This run uses the ASAP7 PDK with modified .lib files. The gates' delay, capacitance and power values were changed, so the results differ from those of the original ASAP7. The other PDK files (.lef, .gds, wire RC) are unchanged.

### src/rtl/binario_bcd_seq.sv
// Sequential double-dabble converter: unsigned binary to packed BCD for the digit display.
// One shift-and-add-3 iteration per clock; the result register only changes when done pulses.
module binario_bcd_seq #(
  parameter int WIDTH  = 14,
  parameter int DIGITS = 4
) (
  input  logic                  clk,
  input  logic                  rst,
  input  logic                  start,
  input  logic [WIDTH-1:0]      binario,
  output logic                  busy,
  output logic                  done,
  output logic [4*DIGITS-1:0]   bcd,
  output logic                  overflow
);

  localparam int BW = 4 * DIGITS;
  localparam int CW = $clog2(WIDTH + 1);

  typedef enum logic [1:0] {
    IDLE  = 2'd0,
    SHIFT = 2'd1,
    DONE  = 2'd2
  } state_t;

  state_t          state_r, state_s;
  logic [WIDTH-1:0] bin_r, bin_s;
  logic [BW-1:0]    scr_r, scr_s, adj_s;
  logic             ovf_r, ovf_s;
  logic [CW-1:0]    cnt_r, cnt_s;

  // A nibble of 5..9 becomes 8..12, so a 4-bit add never wraps.
  function automatic logic [3:0] add3(input logic [3:0] d);
    return (d >= 4'd5) ? (d + 4'd3) : d;
  endfunction

  // Next-state, add-3 correction and shift datapath.
  always_comb begin
    state_s = state_r;
    bin_s   = bin_r;
    scr_s   = scr_r;
    ovf_s   = ovf_r;
    cnt_s   = cnt_r;
    adj_s   = '0;
    for (int i = 0; i < DIGITS; i++) begin
      adj_s[4*i +: 4] = add3(scr_r[4*i +: 4]);
    end
    case (state_r)
      IDLE: begin
        if (start) begin
          bin_s   = binario;
          scr_s   = '0;
          ovf_s   = 1'b0;
          cnt_s   = CW'(WIDTH);
          state_s = SHIFT;
        end else begin
          state_s = IDLE;
        end
      end
      SHIFT: begin
        // The bit leaving the top digit is a multiple of 10^DIGITS: record it, drop it.
        {scr_s, bin_s} = {adj_s[BW-2:0], bin_r, 1'b0};
        ovf_s          = ovf_r | adj_s[BW-1];
        cnt_s          = cnt_r - CW'(1);
        if (cnt_r == CW'(1)) begin
          state_s = DONE;
        end else begin
          state_s = SHIFT;
        end
      end
      DONE: begin
        state_s = IDLE;
      end
      default: begin
        state_s = IDLE;
      end
    endcase
  end

  // State, datapath and registered handshake/result outputs.
  always_ff @(posedge clk or posedge rst) begin
    if (rst) begin
      state_r  <= IDLE;
      bin_r    <= '0;
      scr_r    <= '0;
      ovf_r    <= 1'b0;
      cnt_r    <= '0;
      busy     <= 1'b0;
      done     <= 1'b0;
      bcd      <= '0;
      overflow <= 1'b0;
    end else begin
      state_r <= state_s;
      bin_r   <= bin_s;
      scr_r   <= scr_s;
      ovf_r   <= ovf_s;
      cnt_r   <= cnt_s;
      busy    <= (state_s != IDLE);
      done    <= (state_s == DONE);
      // Result is published on entry to DONE so it is valid in the same cycle as done.
      if ((state_r == SHIFT) && (state_s == DONE)) begin
        bcd      <= scr_s;
        overflow <= ovf_s;
      end
    end
  end

endmodule
### config.mk
export PLATFORM = asap7
export DESIGN_NAME = binario_bcd_seq
export DESIGN_NICKNAME = d
export VERILOG_FILES = /design/src/rtl/binario_bcd_seq.sv
export SDC_FILE = /design/constraint.sdc
export NUM_CORES = 1
export LEC_CHECK = 0
export BUFFER_PORTS_ARGS = -buffer_cell BUFx2_ASAP7_75t_R
export CORE_UTILIZATION = 59
export CORNER = TC
export DETAILED_ROUTE_END_ITERATION = 6
export PLACE_DENSITY_LB_ADDON = 0.08
export SYNTH_ARGS = -nofsm -noshare
export SYNTH_HDL_FRONTEND = slang
export SYNTH_SLANG_ARGS = --single-unit
export TC_NLDM_LIB_FILES = /design/modified/asap7sc7p5t_AO_RVT_TT_nldm_211120.lib /design/modified/asap7sc7p5t_INVBUF_RVT_TT_nldm_220122.lib /design/modified/asap7sc7p5t_OA_RVT_TT_nldm_211120.lib /design/modified/asap7sc7p5t_SIMPLE_RVT_TT_nldm_211120.lib /design/modified/asap7sc7p5t_SEQ_RVT_TT_nldm_220123.lib
### constraint.sdc
# times in ps, capacitances in fF
create_clock -name clk -period 260 [get_ports clk]
set_input_delay 13 -clock clk [delete_from_list [all_inputs] [get_ports clk]]
set_output_delay 13 -clock clk [all_outputs]
set_load 2 [all_outputs]
### asap7_excerpts/config.mk
# Excerpt of asap7/config.mk
# A value set with ?= is a default, which the design's own settings replace.
export DONT_USE_CELLS          = *x1p*_ASAP7* *xp*_ASAP7*
export DONT_USE_CELLS          += SDF* ICG*
export IO_PLACER_H             ?= M4
export IO_PLACER_V             ?= M5
export MIN_ROUTING_LAYER       ?= M2
export MIN_CLK_ROUTING_LAYER   ?= M4
export MAX_ROUTING_LAYER       ?= M7
### asap7_excerpts/tech.lef
# Excerpt of asap7/lef/asap7_tech_1x_201209.lef
LAYER M2
  TYPE ROUTING ;
  DIRECTION HORIZONTAL ;
  WIDTH 0.018 ;
  PITCH 0.045 0.036 ;
END M2
LAYER M3
  TYPE ROUTING ;
  DIRECTION VERTICAL ;
  PITCH 0.036 ;
  WIDTH 0.018 ;
END M3
LAYER M4
  TYPE ROUTING ;
  DIRECTION HORIZONTAL ;
  PITCH 0.048 ;
  WIDTH 0.024 ;
END M4
LAYER M5
  TYPE ROUTING ;
  DIRECTION VERTICAL ;
  PITCH 0.048 ;
  WIDTH 0.024 ;
END M5
LAYER M6
  TYPE ROUTING ;
  DIRECTION HORIZONTAL ;
  PITCH 0.064 ;
  WIDTH 0.032 ;
END M6
LAYER M7
  TYPE ROUTING ;
  DIRECTION VERTICAL ;
  PITCH 0.064 ;
  WIDTH 0.032 ;
  TYPE ROUTING ;
  DIRECTION VERTICAL ;
END M7
# Excerpt of asap7/lef/asap7sc7p5t_28_R_1x_220121a.lef
SITE asap7sc7p5t
  CLASS CORE ;
  SIZE 0.054 BY 0.270 ;
END asap7sc7p5t
### asap7_excerpts/setRC.tcl
# Excerpt of asap7/setRC.tcl
# Resistance in kohm and capacitance in fF, per um of wire. Final timing uses extracted values instead.
set_layer_rc -layer M2 -resistance 4.62311E-02 -capacitance 1.84542E-01
set_layer_rc -layer M3 -resistance 3.63251E-02 -capacitance 1.53955E-01
set_layer_rc -layer M4 -resistance 2.03083E-02 -capacitance 1.89434E-01
set_layer_rc -layer M5 -resistance 1.93005E-02 -capacitance 1.71593E-01
set_layer_rc -layer M6 -resistance 1.18619E-02 -capacitance 1.76146E-01
set_layer_rc -layer M7 -resistance 1.25311E-02 -capacitance 1.47030E-01
set_wire_rc -signal -resistance 3.23151E-02 -capacitance 1.73323E-01
set_wire_rc -clock -resistance 5.13971E-02 -capacitance 1.44549E-01
### asap7_excerpts/modified/cells.lib
/* modified .lib: these are not the original PDK's values */
/* Excerpt of the modified library that the flow read. It holds, for a selection of cell families,
   the type with the most total area after synthesis of run 1. It also covers part of the worst
   setup path after layout of run 1. Delay tables are given for some arcs of that path, cut to the
   rows and columns near its slews and loads. Of an arc's conditions, only those that set its delay
   on the path are kept. Further tables are examples, with their first few index points only. All
   files have the units and conditions of the first. Other cells, attributes and tables are omitted.
   */
/* /design/modified/asap7sc7p5t_AO_RVT_TT_nldm_211120.lib (modified) */
library (asap7sc7p5t_AO_RVT_TT_nldm_211120) {
  delay_model : table_lookup;
  capacitive_load_unit (1,ff);
  leakage_power_unit : "1pW";
  time_unit : "1ps";
  voltage_unit : "1V";
  nom_voltage : 0.7;
  lu_table_template (delay_template_7x7_x1) {
    variable_1 : input_net_transition;
    variable_2 : total_output_net_capacitance;
  }
  cell (AO21x1_ASAP7_75t_R) {
    area : 0.08748;
    leakage_power () {
      value : 260.866;
    }
    pin (Y) {
      direction : output;
      function : "(A1 * A2) + (B)";
      max_capacitance : 46.08;
    }
    pin (A1) {
      direction : input;
      capacitance : 0.483742;
    }
    pin (A2) {
      direction : input;
      capacitance : 0.495917;
    }
    pin (B) {
      direction : input;
      capacitance : 0.496541;
    }
  }
  cell (AOI21x1_ASAP7_75t_R) {
    area : 0.11664;
    pin (Y) {
      direction : output;
      function : "(!A1 * !B) + (!A2 * !B)";
      max_capacitance : 23.04;
      timing () {
        related_pin : "B";
        timing_sense : negative_unate;
        timing_type : combinational;
        when : "(A1 * !A2)";
        cell_rise (delay_template_7x7_x1) {
          index_1 ("5, 10, 20");
          index_2 ("0.36, 0.72, 1.44, 2.88");
          values ( \
            "13.203, 15.4141, 19.7546, 28.2646", \
            "15.4571, 17.6311, 22.0503, 30.6177", \
            "19.6156, 22.3209, 26.8847, 35.3538" \
          );
        }
      }
    }
    pin (A1) {
      direction : input;
      capacitance : 0.967892;
    }
    pin (A2) {
      direction : input;
      capacitance : 0.838061;
    }
    pin (B) {
      direction : input;
      capacitance : 0.986902;
    }
  }
}
/* /design/modified/asap7sc7p5t_INVBUF_RVT_TT_nldm_220122.lib (modified) */
library (asap7sc7p5t_INVBUF_RVT_TT_nldm_211120) {
  lu_table_template (delay_template_7x7_x1) {
    variable_1 : input_net_transition;
    variable_2 : total_output_net_capacitance;
  }
  power_lut_template (power_template_7x7_x1) {
    variable_1 : input_transition_time;
    variable_2 : total_output_net_capacitance;
  }
  cell (BUFx3_ASAP7_75t_R) {
    area : 0.08748;
    leakage_power () {
      value : 499.312;
    }
    pin (Y) {
      direction : output;
      function : "A";
      max_capacitance : 92.16;
      timing () {
        related_pin : "A";
        timing_sense : positive_unate;
        timing_type : combinational;
        cell_fall (delay_template_7x7_x1) {
          index_1 ("20, 40");
          index_2 ("1.44, 2.88");
          values ( \
            "24.445, 26.9024", \
            "31.3337, 33.9189" \
          );
        }
      }
    }
    pin (A) {
      direction : input;
      capacitance : 0.59811;
    }
  }
  cell (BUFx6f_ASAP7_75t_R) {
    area : 0.1458;
    pin (Y) {
      direction : output;
      function : "A";
      max_capacitance : 184.32;
      timing () {
        related_pin : "A";
        timing_sense : positive_unate;
        timing_type : combinational;
        cell_fall (delay_template_7x7_x1) {
          index_1 ("5, 10");
          index_2 ("2.88, 5.76, 11.52");
          values ( \
            "17.5999, 20.0958, 24.2692", \
            "19.6312, 22.1292, 26.311" \
          );
        }
      }
    }
    pin (A) {
      direction : input;
      capacitance : 1.14273;
    }
  }
  cell (INVx1_ASAP7_75t_R) {
    area : 0.04374;
    leakage_power () {
      value : 119.2;
    }
    pin (Y) {
      direction : output;
      function : "!A";
      max_capacitance : 46.08;
      timing () {
        related_pin : "A";
        timing_sense : negative_unate;
        timing_type : combinational;
        cell_rise (delay_template_7x7_x1) {
          index_1 ("5, 10");
          index_2 ("0.72, 1.44");
          values ( \
            "6.00922, 8.56189", \
            "7.56844, 10.1058" \
          );
        }
      }
      internal_power () {
        related_pin : "A";
        rise_power (power_template_7x7_x1) {
          index_1 ("5, 10, 20");
          index_2 ("0.72, 1.44");
          values ( \
            "0.117929, 0.121014", \
            "0.11275, 0.115661", \
            "0.110934, 0.112774" \
          );
        }
      }
    }
    pin (A) {
      direction : input;
      capacitance : 0.464946;
    }
  }
}
/* /design/modified/asap7sc7p5t_OA_RVT_TT_nldm_211120.lib (modified) */
library (asap7sc7p5t_OA_RVT_TT_nldm_211120) {
  lu_table_template (delay_template_7x7_x1) {
    variable_1 : input_net_transition;
    variable_2 : total_output_net_capacitance;
  }
  power_lut_template (power_template_7x7_x1) {
    variable_1 : input_transition_time;
    variable_2 : total_output_net_capacitance;
  }
  cell (OA211x2_ASAP7_75t_R) {
    area : 0.11664;
    pin (Y) {
      direction : output;
      function : "(A1 * B * C) + (A2 * B * C)";
      max_capacitance : 92.16;
      timing () {
        related_pin : "A2";
        timing_sense : positive_unate;
        timing_type : combinational;
        cell_fall (delay_template_7x7_x1) {
          index_1 ("20, 40");
          index_2 ("1.44, 2.88");
          values ( \
            "38.657, 42.9275", \
            "45.8503, 50.0679" \
          );
        }
      }
    }
    pin (A1) {
      direction : input;
      capacitance : 0.37095;
    }
    pin (A2) {
      direction : input;
      capacitance : 0.39285;
    }
    pin (B) {
      direction : input;
      capacitance : 0.299297;
    }
    pin (C) {
      direction : input;
      capacitance : 0.307385;
    }
  }
  cell (OA21x2_ASAP7_75t_R) {
    area : 0.10206;
    leakage_power () {
      value : 302.297;
    }
    pin (Y) {
      direction : output;
      function : "(A1 * B) + (A2 * B)";
      max_capacitance : 92.16;
      internal_power () {
        related_pin : "B";
        when : "(!A1 * A2)";
        rise_power (power_template_7x7_x1) {
          index_1 ("5, 10, 20");
          index_2 ("1.44, 2.88, 5.76");
          values ( \
            "0.16305, 0.17093, 0.178924", \
            "0.159574, 0.167216, 0.175415", \
            "0.155646, 0.159184, 0.168088" \
          );
        }
      }
    }
    pin (A1) {
      direction : input;
      capacitance : 0.42156;
    }
    pin (A2) {
      direction : input;
      capacitance : 0.444517;
    }
    pin (B) {
      direction : input;
      capacitance : 0.435217;
    }
  }
}
/* /design/modified/asap7sc7p5t_SIMPLE_RVT_TT_nldm_211120.lib (modified) */
library (asap7sc7p5t_SIMPLE_RVT_TT_nldm_211120) {
  lu_table_template (delay_template_7x7_x1) {
    variable_1 : input_net_transition;
    variable_2 : total_output_net_capacitance;
  }
  cell (AND2x6_ASAP7_75t_R) {
    area : 0.17496;
    pin (Y) {
      direction : output;
      function : "(A * B)";
      max_capacitance : 368.64;
      timing () {
        related_pin : "A";
        timing_sense : positive_unate;
        timing_type : combinational;
        cell_fall (delay_template_7x7_x1) {
          index_1 ("10, 20");
          index_2 ("11.52, 23.04");
          values ( \
            "48.8806, 60.289", \
            "54.9363, 66.3637" \
          );
        }
      }
    }
    pin (A) {
      direction : input;
      capacitance : 0.73661;
    }
    pin (B) {
      direction : input;
      capacitance : 0.710004;
    }
  }
  cell (AND3x1_ASAP7_75t_R) {
    area : 0.08748;
    leakage_power () {
      value : 193.459;
    }
    pin (Y) {
      direction : output;
      function : "(A * B * C)";
      max_capacitance : 46.08;
    }
    pin (A) {
      direction : input;
      capacitance : 0.424624;
    }
    pin (B) {
      direction : input;
      capacitance : 0.398171;
    }
    pin (C) {
      direction : input;
      capacitance : 0.397649;
    }
  }
  cell (NAND2x1_ASAP7_75t_R) {
    area : 0.08748;
    leakage_power () {
      value : 107.658;
    }
    pin (Y) {
      direction : output;
      function : "(!A) + (!B)";
      max_capacitance : 46.08;
      timing () {
        related_pin : "A";
        timing_sense : negative_unate;
        timing_type : combinational;
        cell_rise (delay_template_7x7_x1) {
          index_1 ("5, 10");
          index_2 ("0.72, 1.44");
          values ( \
            "9.44316, 12.1406", \
            "11.0042, 13.7901" \
          );
        }
      }
    }
    pin (A) {
      direction : input;
      capacitance : 0.891165;
    }
    pin (B) {
      direction : input;
      capacitance : 0.891298;
    }
  }
  cell (NOR2x1_ASAP7_75t_R) {
    area : 0.08748;
    leakage_power () {
      value : 203.516;
    }
    pin (Y) {
      direction : output;
      function : "(!A * !B)";
      max_capacitance : 46.08;
      timing () {
        related_pin : "A";
        timing_sense : negative_unate;
        timing_type : combinational;
        cell_rise (delay_template_7x7_x1) {
          index_1 ("5, 10");
          index_2 ("0.72, 1.44, 2.88");
          values ( \
            "9.59102, 12.4904, 18.2021", \
            "11.1448, 14.0671, 19.8085" \
          );
        }
      }
    }
    pin (A) {
      direction : input;
      capacitance : 0.720979;
    }
    pin (B) {
      direction : input;
      capacitance : 0.73237;
    }
  }
  cell (OR3x1_ASAP7_75t_R) {
    area : 0.08748;
    leakage_power () {
      value : 156.083;
    }
    pin (Y) {
      direction : output;
      function : "(A) + (B) + (C)";
      max_capacitance : 46.08;
      timing () {
        related_pin : "A";
        timing_sense : positive_unate;
        timing_type : combinational;
        cell_rise (delay_template_7x7_x1) {
          index_1 ("5, 10");
          index_2 ("0.72, 1.44");
          values ( \
            "14.7682, 18.1652", \
            "16.6282, 20.0187" \
          );
        }
      }
    }
    pin (A) {
      direction : input;
      capacitance : 0.414056;
    }
    pin (B) {
      direction : input;
      capacitance : 0.387143;
    }
    pin (C) {
      direction : input;
      capacitance : 0.387344;
    }
  }
  cell (TIEHIx1_ASAP7_75t_R) {
    area : 0.04374;
    leakage_power () {
      value : 1.4117;
    }
    pin (H) {
      direction : output;
      function : "1";
    }
  }
  cell (XNOR2x2_ASAP7_75t_R) {
    area : 0.16038;
    leakage_power () {
      value : 567.689;
    }
    pin (Y) {
      direction : output;
      function : "(A * B) + (!A * !B)";
      max_capacitance : 92.16;
      timing () {
        related_pin : "A";
        timing_sense : positive_unate;
        timing_type : combinational;
        when : "B";
        cell_rise (delay_template_7x7_x1) {
          index_1 ("5, 10, 20");
          index_2 ("1.44, 2.88");
          values ( \
            "19.4394, 22.72", \
            "20.4643, 23.7446", \
            "22.46, 25.7294" \
          );
        }
      }
    }
    pin (A) {
      direction : input;
      capacitance : 0.953202;
    }
    pin (B) {
      direction : input;
      capacitance : 0.921541;
    }
  }
}
/* /design/modified/asap7sc7p5t_SEQ_RVT_TT_nldm_220123.lib (modified) */
library (asap7sc7p5t_SEQ_RVT_TT_nldm_220123) {
  lu_table_template (delay_template_7x7) {
    variable_1 : input_net_transition;
    variable_2 : total_output_net_capacitance;
  }
  power_lut_template (passive_power_template_7x1) {
    variable_1 : input_transition_time;
  }
  cell (DFFASRHQNx1_ASAP7_75t_R) {
    area : 0.37908;
    leakage_power () {
      value : 331.838;
    }
    pin (QN) {
      direction : output;
      function : "IQN";
      max_capacitance : 46.08;
      timing () {
        related_pin : "CLK";
        timing_sense : non_unate;
        timing_type : rising_edge;
        cell_fall (delay_template_7x7) {
          index_1 ("40, 80");
          index_2 ("0.72, 1.44");
          values ( \
            "61.7823, 67.5043", \
            "69.8173, 75.5581" \
          );
        }
      }
    }
    pin (CLK) {
      direction : input;
      capacitance : 0.425867;
      internal_power () {
        when : "(!D * !RESETN * !SETN * !QN)";
        rise_power (passive_power_template_7x1) {
          index_1 ("5, 10");
          values ( \
            "0.234972, 0.232415" \
          );
        }
      }
    }
    pin (D) {
      direction : input;
      capacitance : 0.516745;
    }
    pin (RESETN) {
      direction : input;
      capacitance : 0.680607;
    }
    pin (SETN) {
      direction : input;
      capacitance : 0.993094;
    }
    ff (IQN,IQNN) {
      clear : "!SETN";
      clocked_on : "CLK";
      next_state : "!D";
      preset : "!RESETN";
    }
  }
}
Results with the modified .lib:
======== Word level (Yosys, flattened, before mapping) ========
Index checks and enable logic that the tools add are counted.
Widths: inputs -> output; s select.
word-level totals
  register bits after elaboration ......... 56
  bits of input ports ..................... 17
  output and inout port bits .............. 19
  logic and storage cells ................. 43
operators by class
  add/subtract/negate cells ............... 5
  $lt $le $gt $ge ......................... 4
  eq/ne operators ......................... 4
  multiplexer cells ....................... 15
  bitwise gates (word level) .............. 1
  reductions and logical operators ........ 5
operators by type and width
  operator             number
  $pmux 16 s2          1
  $pmux 14 s2          1
  $mux 4               5
  $add 4x2->4 const B  4
  $ge 4x3->1 const B   4
  $mux 16              1
  $mux 14              1
  $pmux 4 s2           1
  $eq 4x1->1 const B   1
  $pmux 2 s2           1
  $reduce_bool 2->1    2
  $sub 4x1->4 const B  1
  $eq 2x1->1 const B   1
  $eq 2x2->1 const B   1
  $logic_not 2->1      1
  $mux 1               2
  $mux 2               1
  $ne 2x2->1 const B   1
  $pmux 1 s2           1
  $reduce_and 2->1     1
  $logic_and 1x1->1    1
  $or 1x1->1           1

======== Logic depth before layout (Yosys ltp) ========
Gate-level depths: netlist of run 1.
  depth after elaboration ................. 5
  gate-level depth with buffers ........... 7
  gate-level depth less buffers ........... 5

======== Worst setup path before layout of run 1 ========
Ideal clock, no wire load.
  kind .................................... register -> register
  start ................................... register state_r[0]
  end ..................................... register bin_r[13]
  library setup time ...................... 26.5 ps
  data arrival time ....................... 221.6 ps
  data required time ...................... 233.5 ps
  path slack .............................. 11.9 ps
  cell stages (with the launch flop) ...... 6
  path buffers ............................ 1
  clock period less this slack ............ 248.1 ps
  cells stage by stage .................... DFFASRHQNx1 -> INVx1 -> AND2x4 -> BUFx2 -> OA211x2 -> AOI21x1
on the way
  cells in the longest elaborated chain, start to end .. 3
  elaborated cells on any way between the ends .. 6
  those cells by class .................... 2 x eq/ne; 1 x mux; 3 x reduce/logical
ends and longest elaborated chain
  what                                                       line  source
  start, declared                                            26    state_t state_r, state_s;
  start signal, assigned                                     93    state_r <= state_s;
  $eq 2x1->1 or $logic_not 2->1 (tied branches)              48    case (state_r)
  $reduce_bool 2->1 (no line) or $ne 2x2->1 (tied branches)  -
  $reduce_and 2->1 (no line)                                 -
  end signal, assigned                                       94    bin_r <= bin_s;
  end, declared                                              27    logic [WIDTH-1:0] bin_r, bin_s;
Several ways; a longest one is shown, not always the timed one.
A chain may end at the register's enable or synchronous reset.

======== Use of the excerpt's cells after synthesis of run 1 ========
cells by type
  library cell      number  area of all instances (um^2)
  DFFASRHQNx1       55      20.849
  OA21x2            24      2.449
  INVx1             52      2.274
  OA211x2           18      2.100
  AO21x1            23      2.012
  AOI21x1           17      1.983
  NAND2x1           21      1.837
  OR3x1             16      1.400
  BUFx3             14      1.225
  XNOR2x2           4       0.642
  AND3x1            5       0.437
  NOR2x1            5       0.437
  BUFx6f            2       0.292
  TIEHIx1           1       0.044
  other types (14)  40      4.199
  all cells         297     42.180

======== Slew, load and delay along the final worst setup path of run 1 ========
Extracted parasitics: loads include the wires, and delays are computed at the effective capacitance, not at the whole load.
start of the path
  kind .................................... register -> register
  launch clock arrival .................... 64.8 ps
arc by arc
  library cell  pins       edge in and out  input wire delay (ps)  input slew (ps)  fanout  output load (fF)  cell delay (ps)  arrival at the output (ps)
  DFFASRHQNx1   CLK to QN  rise to fall     0.0                    52.7             2       1.35              69.3             134.1
  BUFx3         A to Y     fall to fall     0.1                    26.2             1       1.52              26.7             160.8
  BUFx6f        A to Y     fall to fall     0.2                    9.6              5       4.58              20.9             181.9
  AND2x6        A to Y     fall to fall     0.1                    11.2             19      12.91             49.6             231.6
  OA211x2       A2 to Y    fall to fall     4.3                    38.2             1       1.06              44.1             280.0
  AOI21x1       B to Y     fall to rise     0.1                    15.1             1       0.86              20.9             301.0
at the end point
  data arrival time ....................... 301.0 ps
  data required time ...................... 305.3 ps
  path slack .............................. 4.3 ps

Results with the modified .lib:
==> summary.txt, run 1 <==
Route
  • Iter 0 DRT Violations: 89
  • Vias per std cell: 6.40
  • Post-detailed-route wirelength per cell: 1.64 um
  • Via count: 2,962
  • Number of design rule violations left after detail routing: 0
  • Antenna viol nets, final: 0
  • Length of the first detailed-routing pass in iterations: 4
  • Total length of routed wires: 759 um

STA
  • Post-route minimum period: 256 ps
  • Transition at the pin with the smallest max-transition slack: 208 ps
  • Endpoints failing hold: 2
  • Final cycle utilization of the critical path: 0.984
  • Min Hold Slack: -3.77 ps
  • Endpoints failing setup: 0
  • Maximum operating frequency: 3910 MHz
  • Count of pins over their slew limit: 0
  • Final setup skew: 6.77 ps
  • Max-slew headroom at the worst pin: 0.349
  • Unrepaired setup endpoints after global routing: yes

Finish
  • Synthesis-to-finish area growth: 19.2%
  • Final Instance Area: 50.3 um^2
  • Share of cells above drive strength 1: 0.349
  • Antenna Cells: 0
  • Final layout net count: 417
  • Commonest cells after routing, fill and taps aside: BUFx2 (60), DFFASRHQNx1 (55), TIEHIx1 (55)
  • Most frequent standard cell in the layout excluding fill and tap cells: BUFx2
  • Final non-filler cell total: 463

Setup path
  • Kind of cell adding the most delay to the critical path: flip-flops
  • Worst-path fanout max: 19
  • Largest stage delay on the critical path: 69 ps
  • R2R Path Start: done
  • Worst setup EP type: flip-flop
  • Req. time, crit path: 305 ps
  • End of the worst register-to-register path: bin_r[9]
  • Critical path data arrival time: 301 ps
  • Slowest cell on crit path: DFFASRHQNx1
  • Path type of the worst setup path: flip-flop to flip-flop
  • Critical path buffer and inverter count: 2
  • Crit path launch type: flip-flop
  • Sequence of cells on the critical path: BUFx3 > BUFx6f > AND2x6 > OA211x2 > AOI21x1
  • Worst R2R Path Depth: 5
  • Register-to-register setup slack: 4 ps

Job
  • Number of maximum-capacitance violations: 0

Die
  • Effective utilization at floorplan: 0.598
  • Core region area: 70.5 um^2
  • Vert. Die Dim: 10.5 um
  • Cell Rows: 31
  • Width of the die: 10.5 um
  • Die Area: 109 um^2
  • Count of pins on the block boundary: 36

Placed design
  • Total placed instance area: 47.3 um^2
  • Gp weighted congestion: 0.553
  • HPWL after detailed placement: 513 um
  • Number of placed cells counting well taps: 427
  • Input/output buffers: 35

Global routing
  • GR Util All Layers: 0.0858
  • Wire length of the first global-routing pass: 1230 um
  • Pin count of the biggest net entering global routing: 56
  • Sum of overflow across all layers after global routing: 0
  • Via count of the first global-routing pass: 2,644

Pwr
  • Power density cells: 21,400 nW/um^2
  • Lkg Pwr: 59.5 nW
  • Peak ir drop on the vdd network: 4.49 mV

Logic synthesis
  • Synthesis Warnings: 1
  • Cell Area, Synth: 42.2 um^2
  • Mapped Cells: 297
  • Portion of synthesized cell area occupied by the leading cell type: 0.494
  • Synth cell types: 28
  • Leading area contributor after synthesis: DFFASRHQNx1
  • Post-synthesis async set-or-reset flop share: 1.00
  • Top cells by area in the synthesized netlist: DFFASRHQNx1 (49%), OA21x2 (5.8%), INVx1 (5.4%), OA211x2 (5.0%), AO21x1 (4.8%)
  • Share of the yosys chip area belonging to registers: 0.494
  • Most used flip-flop cell after synthesis: DFFASRHQNx1
  • Flops & latches, synth: 55
  • Post-Syn Area per Cell: 0.142 um^2

Clocking
  • Number of buffers created by CTS: 5
  • CTS tree: built
  • Skew-Pair Late Insertion Delay: 66 ps
  • Worst-path clk slew: 54 ps
  • Maximum level of the CTS H-tree: 2
  • Clock buffer depth: 2
  • Cell chosen for the clock root: BUFx2
  • TritonCTS Sinks: 55

Min path
  • Path class of the lowest-slack min-delay path: input pin to asynchronous set/reset pin

Status
  • Status: finished, violations left
  • Violated checks: negative hold slack
[cell families (layout without fill, tap and decap cells)]
group | count (synthesis) | count (layout) | share of synthesized area
other | 1 | 55 | 0.00104
flip-flops | 55 | 55 | 0.494
AND/OR/NAND/NOR | 56 | 56 | 0.119
XOR/XNOR | 4 | 4 | 0.0152
AO/OA/AOI/OAI | 96 | 96 | 0.251
buffers and inverters | 85 | 135 | 0.120
[synth_stat cells (5+ instances only)]
master and instances:
DFFASRHQNx1 55, INVx1 52, OA21x2 24, AO21x1 23
NAND2x1 21, OA211x2 18, AOI21x1 17, OR3x1 16
BUFx2 14, BUFx3 14, AND3x1 5, NOR2x1 5
OAI22x1 5
[layer usage]
layer  wire [um]  track usage
M6             0            0
M7             0            0
M2           269        0.195
M3           387        0.172
M5            27       0.0275
M4            74       0.0265
[worst register-to-register path, stage by stage, from the launching register on]
cell and delay (ps):
DFFASRHQNx1 69, BUFx3 27, BUFx6f 21, AND2x6 50
OA211x2 48, AOI21x1 21
[timing repair]
| item | in CTS | in global routing |
|---|---|---|
| hold buffers | 17 | 3 |
| gates cloned | 0 | 1 |
| gates resized for setup | 4 | 4 |
| pin swaps | 3 | 1 |
| endpoints found under the setup margin | 14 | 38 |
| setup buffers | 1 | 6 |
| hold endpoints to repair | 72 | 3 |
[where the power goes]
part | internal [W] | switching [W] | leakage, nW | total (W)
combinational | 0.000267 | 0.000272 | 47.2 | 0.000540
clock | 0.0000184 | 0.0000772 | 1.61 | 0.0000956
sequential | 0.000350 | 0.0000880 | 10.7 | 0.000438
total | 0.000636 | 0.000438 | 59.5 | 0.00107
[state kept, by name, indices dropped and copies added (netlist names)]
name      flops
busy          1
state_r       1
bcd          16
scr_r        16
done          1
cnt_r         4
bin_r        14
ovf_r         1
overflow      1
[through the flow]
step	setup WS (ps)	power (W)	TNS, ps	utilization	hold WS, ps
6_report	4.29	0.00107	0	0.713	-3.77
5_1_grt	-2.67	0.00112	-6.91	0.713	0.0776
4_1_cts	-4.44	0.00107	-26.9	0.700	0.782
3_5_place_dp	-9.30	0.000972	-116	0.671	47.9
3_3_place_gp	-3.86	0.000963	-47.5	0.671	48.2
2_1_floorplan	11.9	0.000914	0	-	28.2
[layout make-up]
cell class	instances	area, um^2
tie	55	2.41
fill	380	20.2
sequential	55	20.8
multi-input combinational	156	16.3
clock inverter	3	0.277
clock buffer	5	0.365
tap	62	1.81
inverter	54	2.48
timing repair buffer	73	5.76
[worst max-delay path by stage]
stage	start	to	slack (ps)	cells past startpoint
detailed placement	state_r[0]	bin_r[9]	-9	5
global placement	done	bin_r[6]	-4	5
finish	done	bin_r[9]	4	5
global route	done	bcd[0]	-3	6
CTS	done	bcd[1]	-4	6
floorplan	state_r[0]	bin_r[13]	12	5
Power figures use the tool's default switching activity.
==> inputs of run 2 (changes only) <==
- ABC_AREA: not set -> 1
Results with the modified .lib:
==> run 2 against run 1 <==
  * First-iteration DRC count fell by 15%
  * Register-to-register slack improved by 21 ps
  * Critical path type unchanged
  * Fmax rose by 9.0%
  * Clock skew fell by 0.23 ps
  * Area after synthesis rose by 8.4%
  * Highest routed layer unchanged
  * Sequential power fell by 2%
  * The flow still finishes with violations (negative hold slack)
  * Utilization rose by 1.3 points
  * Final cell count rose by 7.1%
==> summary.txt, run 2 <==
STA
  • Maximum operating frequency: 4260 MHz
  • Unrepaired setup endpoints after global routing: no
  • Final setup skew: 6.54 ps
  • Post-route minimum period: 235 ps
  • Count of pins over their slew limit: 0
  • Crit path setup slack, layout: 25.4 ps
  • Transition at the pin with the smallest max-transition slack: 218 ps
  • TNS Setup: 0 ps
  • Min Hold Slack: -1.38 ps
  • Final cycle utilization of the critical path: 0.902
  • Endpoints failing hold: 1
  • Max-slew headroom at the worst pin: 0.319
  • Endpoints failing setup: 0

Setup path
  • Largest stage delay on the critical path: 67 ps
  • Sequence of cells on the critical path: INVx1 > OR4x1 > NOR2x2 > BUFx6f > NAND2x2 > NAND2x2
  • End of the worst register-to-register path: bcd[10]
  • Worst-path fanout max: 6
  • Kind of cell adding the most delay to the critical path: simple AND/OR/NAND/NOR gates
  • Critical path buffer and inverter count: 2
  • Slowest cell on crit path: DFFASRHQNx1
  • R2R Path Start: cnt_r[3]
  • Req. time, crit path: 307 ps
  • Most prevalent standard cell on the critical path: NAND2x2
  • Worst R2R Path Depth: 6
  • Worst setup EP type: flip-flop
  • Critical path data arrival time: 281 ps
  • Crit path launch type: flip-flop
  • Register-to-register setup slack: 25 ps
  • Path type of the worst setup path: flip-flop to flip-flop

Route
  • Post-detailed-route wirelength per cell: 1.48 um
  • Iter 0 DRT Violations: 76
  • Antenna viol nets, final: 0
  • Total length of routed wires: 736 um
  • Vias per std cell: 5.94
  • Number of design rule violations left after detail routing: 0
  • Via count: 2,947
  • Length of the first detailed-routing pass in iterations: 3

Die
  • Vert. Die Dim: 10.8 um
  • Effective utilization at floorplan: 0.605
  • Cell Rows: 32
  • Core region area: 75.6 um^2
  • Width of the die: 10.8 um
  • Count of pins on the block boundary: 36
  • Die Area: 117 um^2

Logic synthesis
  • Post-synthesis async set-or-reset flop share: 1.00
  • Post-synthesis simple-gate area fraction: 0.224
  • Synth cell types: 26
  • XOR/XNOR Fraction of Synth Area: 0.0316
  • Most used flip-flop cell after synthesis: DFFASRHQNx1
  • Top cells by area in the synthesized netlist: DFFASRHQNx1 (46%), OAI21x1 (12%), NAND2x1 (11%), NAND2x2 (6.1%), INVx1 (3.8%)
  • Cell Area, Synth: 45.7 um^2
  • Share of the yosys chip area belonging to registers: 0.456
  • Complex-gate fraction of the synthesized area: 0.203
  • Top cell types by occurrence after synthesis: DFFASRHQNx1 (55), NAND2x1 (55), OAI21x1 (49)
  • Adder-cell share of the synthesized area: 0
  • Mapped Cells: 308
  • Synthesis Warnings: 1
  • Post-Syn Area per Cell: 0.148 um^2
  • Portion of synthesized cell area occupied by the leading cell type: 0.456
  • Flops & latches, synth: 55
  • Largest family of logic cells by synthesized area: simple AND/OR/NAND/NOR gates
  • Leading area contributor after synthesis: DFFASRHQNx1

Placed design
  • Gp weighted congestion: 0.548
  • Input/output buffers: 35
  • HPWL after detailed placement: 519 um
  • Number of placed cells counting well taps: 458
  • Total placed instance area: 51.9 um^2
  • Placement-stage worst setup slack: 31.5 ps

Job
  • Number of maximum-capacitance violations: 0

Finish
  • Final non-filler cell total: 496
  • Largest registers ranked by flip-flop count: bcd x16, scr_r x16, bin_r x14
  • Antenna Cells: 0
  • Final layout net count: 448
  • Share of cells above drive strength 1: 0.340
  • Final Instance Area: 54.9 um^2
  • Commonest cells after routing, fill and taps aside: BUFx2 (70), NAND2x1 (55), DFFASRHQNx1 (55), TIEHIx1 (55), OAI21x1 (49)
  • Most frequent standard cell in the layout excluding fill and tap cells: BUFx2
  • Synthesis-to-finish area growth: 20.1%

Global routing
  • GR Util All Layers: 0.0830
  • Sum of overflow across all layers after global routing: 0
  • Pin count of the biggest net entering global routing: 56
  • Via count of the first global-routing pass: 2,886
  • Wire length of the first global-routing pass: 1250 um

Clocking
  • Number of buffers created by CTS: 5
  • Clock buffer depth: 2
  • Worst-path clk slew: 48 ps
  • Skew-Pair Late Insertion Delay: 63 ps
  • CTS tree: built
  • Maximum level of the CTS H-tree: 2
  • TritonCTS Sinks: 55
  • Cell chosen for the clock root: BUFx2

Status
  • Status: finished, violations left
  • Violated checks: negative hold slack

Pwr
  • Power density cells: 22,700 nW/um^2
  • Peak ir drop on the vdd network: 4.87 mV
  • Lkg Pwr: 59.9 nW

Min path
  • Path class of the lowest-slack min-delay path: input pin to asynchronous set/reset pin
==> run 2: stage by stage <==
step                 util  total power (W)
finish              0.726          0.00125
global route        0.726          0.00131
CTS                 0.722          0.00125
detailed placement  0.687          0.00115
global placement    0.687          0.00114
floorplan               -          0.00106
==> run 2: layout make-up <==
cell class / count / area [um^2]
Tie cell: 55 / 2.41
Clock buffer: 7 / 0.714
Inverter: 45 / 2.11
Timing Repair Buffer: 77 / 5.90
Tap cell: 64 / 1.87
Clock inverter: 1 / 0.0437
Fill cell: 397 / 20.7
Multi-Input combinational cell: 192 / 21.0
Sequential cell: 55 / 20.8
==> run 2: layer usage <==
layer | up-vias | wire length [um] | global-route usage
M1 | 1149 | - | -
M2 | 1631 | 269 | 0.181
M3 | 145 | 388 | 0.179
M4 | 22 | 56 | 0.0214
M5 | 0 | 20 | 0.0226
M6 | 0 | 0 | 0
M7 | - | 0 | 0
==> run 2: where the power goes <==
group	leakage [nW]	total, W	internal (W)	switching (W)
clock	2.06	0.0000971	0.0000283	0.0000688
combinational	46.9	0.000720	0.000282	0.000437
sequential	11.0	0.000429	0.000369	0.0000602
==> run 2: worst max-delay path by stage <==
| stage | from | end | slack [ps] | cells past startpoint |
|---|---|---|---|---|
| finish | cnt_r[3] | bcd[10] | 25 | 6 |
| CTS | cnt_r[3] | bcd[10] | 25 | 6 |
| global route | scr_r[8] | bcd[9] | 16 | 7 |
| floorplan | cnt_r[0] | bcd[12] | 15 | 6 |
| global placement | scr_r[12] | bcd[13] | 31 | 7 |
| detailed placement | scr_r[12] | bcd[13] | 32 | 7 |
==> run 2: cells by family (layout without fill, tap and decap cells) <==
group | Yosys count | after routing
AND/OR/NAND/NOR | 103 | 103
AO/OA/AOI/OAI | 80 | 80
buffers and inverters | 60 | 130
flip-flops | 55 | 55
XOR/XNOR | 9 | 9
other | 1 | 55
==> run 2: tightest hold or removal path, stage by stage <==
cell and delay [ps]:
BUFx2 16, BUFx2 19, INVx2 61
==> run 2: timing repair <==
action / CTS / global route
gates resized for setup: 0 / 0
setup buffers: 0 / 0
setup endpoints to repair: 0 / 0
hold buffers: 26 / 4
hold endpoints to repair: 69 / 4
==> inputs of run 3 (changes only) <==
==> constraint.sdc (replaced) <==
# times in ps, capacitances in fF
create_clock -name clk -period 260 [get_ports clk]
set_input_delay 26 -clock clk [delete_from_list [all_inputs] [get_ports clk]]
set_output_delay 26 -clock clk [all_outputs]
set_load 2 [all_outputs]
Results with the modified .lib:
==> run 3 against run 2 <==
  * The run now ends clean
  * Register-to-register slack worse by 3 ps
  * Utilization shrank 1.8 points
  * Clock power fell by 12%
  * First-iteration DRC count down 28%
  * Count of clock-buffer cells in the layout shrank 2
  * Fmax down 1.3%
  * Non-clock buffer count is 16 lower
  * Sequential power barely moved
  * Die area unchanged
  * Combinational power barely moved
  * Power is 1.0% lower
  * Largest power group unchanged
==> summary.txt, run 3 (synthesized netlist as in run 2, its figures left out) <==
Status
  • Status: complete, no violations

Finish
  • Final layout net count: 432
  • Share of cells above drive strength 1: 0.313
  • Number of fill cells: 431
  • Largest registers ranked by flip-flop count: bcd x16, scr_r x16, bin_r x14
  • Commonest cells after routing, fill and taps aside: NAND2x1 (55), DFFASRHQNx1 (55), TIEHIx1 (55), BUFx2 (55), OAI21x1 (49)
  • Antenna Cells: 0
  • Synthesis-to-finish area growth: 17.1%
  • Final design utilization: 0.708
  • Final non-filler cell total: 480

Global routing
  • Most used routing layer in global routing: M2
  • Wire length of the first global-routing pass: 1230 um
  • Pin count of the biggest net entering global routing: 56
  • Routing usage on M2: 0.186
  • M3 global-route usage: 0.170
  • Via count of the first global-routing pass: 2,787
  • Sum of overflow across all layers after global routing: 0
  • GR Util All Layers: 0.0814
  • M4 layer usage reported by global route: 0.0207

Job
  • Number of maximum-capacitance violations: 0

Placed design
  • Input/output buffers: 35
  • Number of placed cells counting well taps: 457
  • Gp weighted congestion: 0.554
  • HPWL after detailed placement: 511 um

Setup path
  • Sequence of cells on the critical path: INVx2 > OR4x1 > NOR2x2 > BUFx6f > NAND2x1 > NAND2x1
  • Critical path startpoint: cnt_r[1]
  • Critical path buffer and inverter count: 2
  • Kind of cell adding the most delay to the critical path: simple AND/OR/NAND/NOR gates
  • Path type of the worst setup path: flip-flop to flip-flop
  • Worst-path fanout max: 10
  • Worst setup EP type: flip-flop
  • Critical path data arrival time: 285 ps
  • Req. time, crit path: 308 ps
  • Crit path launch type: flip-flop
  • R2R Path Start: cnt_r[1]
  • Most prevalent standard cell on the critical path: NAND2x1
  • Slowest cell on crit path: DFFASRHQNx1
  • Largest stage delay on the critical path: 76 ps

Clocking
  • CTS tree: built
  • Maximum level of the CTS H-tree: 2
  • TritonCTS Sinks: 55
  • Cell chosen for the clock root: BUFx2
  • Worst-path clk slew: 48 ps
  • CTS-repair resized insts: 0
  • Clock buffer depth: 2
  • Number of buffers created by CTS: 5
  • Skew-Pair Late Insertion Delay: 62 ps

Route
  • Total length of routed wires: 709 um
  • Antenna viol nets, final: 0
  • Number of design rule violations left after detail routing: 0
  • Post-detailed-route wirelength per cell: 1.48 um
  • Length of the first detailed-routing pass in iterations: 3
  • Iter 0 DRT Violations: 55
  • Vias per std cell: 6.02
  • Via count: 2,891

STA
  • Count of pins over their slew limit: 0
  • Maximum operating frequency: 4210 MHz
  • Unrepaired setup endpoints after global routing: no
  • Final cycle utilization of the critical path: 0.914
  • Max-slew headroom at the worst pin: 0.379
  • TNS Setup: 0 ps
  • Final setup skew: 6.17 ps
  • Endpoints failing setup: 0
  • Endpoints failing hold: 0
  • Transition at the pin with the smallest max-transition slack: 199 ps
  • Min Hold Slack: 1.90 ps
  • Post-route minimum period: 238 ps

Pwr
  • Power density cells: 23,000 nW/um^2
  • Combinational cell fraction of total power: 0.582
  • Net Switching: 0.000568 W
  • Share of total power in sequential cells: 0.348
  • Peak ir drop on the vdd network: 4.76 mV
  • Switching share of power: 0.461
  • Clock share of power: 0.070
  • Lkg Pwr: 56.3 nW
  • Internal cell power: 0.000665 W

Die
  • Effective utilization at floorplan: 0.605
  • Cell Rows: 32
  • Count of pins on the block boundary: 36
  • Core region area: 75.6 um^2
  • Width of the die: 10.8 um
  • Die Area: 117 um^2
  • Vert. Die Dim: 10.8 um

Min path
  • Path class of the lowest-slack min-delay path: input pin to asynchronous set/reset pin
==> run 3: metal layers <==
metal	vias up	wire, um
M7	-	0
M6	0	0
M5	0	24
M4	21	52
M3	121	358
M2	1632	273
M1	1117	-
==> run 3: repair_timing <==
action / CTS / global route
hold buffers: 15 / 0
endpoints found under the hold margin: 14 / 0
setup buffers: 0 / 0
==> run 3: layout make-up <==
cell class | count | area [um^2] | area share
multi-input cells | 192 | 21.0 | 0.392
tie cells | 55 | 2.41 | 0.0449
clock inverters | 3 | 0.160 | 0.00300
repair buffers | 61 | 4.78 | 0.0893
inverters | 45 | 2.11 | 0.0395
well taps | 64 | 1.87 | 0.0349
clock buffers | 5 | 0.365 | 0.00681
flip-flops and latches | 55 | 20.8 | 0.389
==> run 3: through the flow <==
step           cell area, um^2  setup slack [ps]  power [W]
3_3_place_gp              51.9              31.3    0.00115
4_1_cts                   53.5              22.4    0.00124
5_1_grt                   53.5              11.9    0.00129
3_5_place_dp              51.9              29.1    0.00116
6_report                  53.5              22.4    0.00123
2_1_floorplan             48.1              15.0    0.00106
==> run 3: power by group through the flow <==
stage                     Clock (W)  Sequential (W)  Combinational, W
after global routing      0.0000935        0.000437          0.000762
after CTS                 0.0000873        0.000430          0.000723
final                     0.0000858        0.000429          0.000718
after detailed placement          0        0.000439          0.000718
after floorplan                   0        0.000433          0.000625
after global placement            0        0.000437          0.000708
==> run 3: final timing paths <==
check / endpoint / slack, ps / cells past startpoint
max in group asynchronous: scr_r[15] / 216 / 2
min in group clk: bin_r[0] / 8 / 5
max: bcd[5] / 22 / 6
min: bin_r[6] / 2 / 2
max reg2reg: bcd[5] / 22 / 6
min reg2reg: cnt_r[3] / 52 / 1
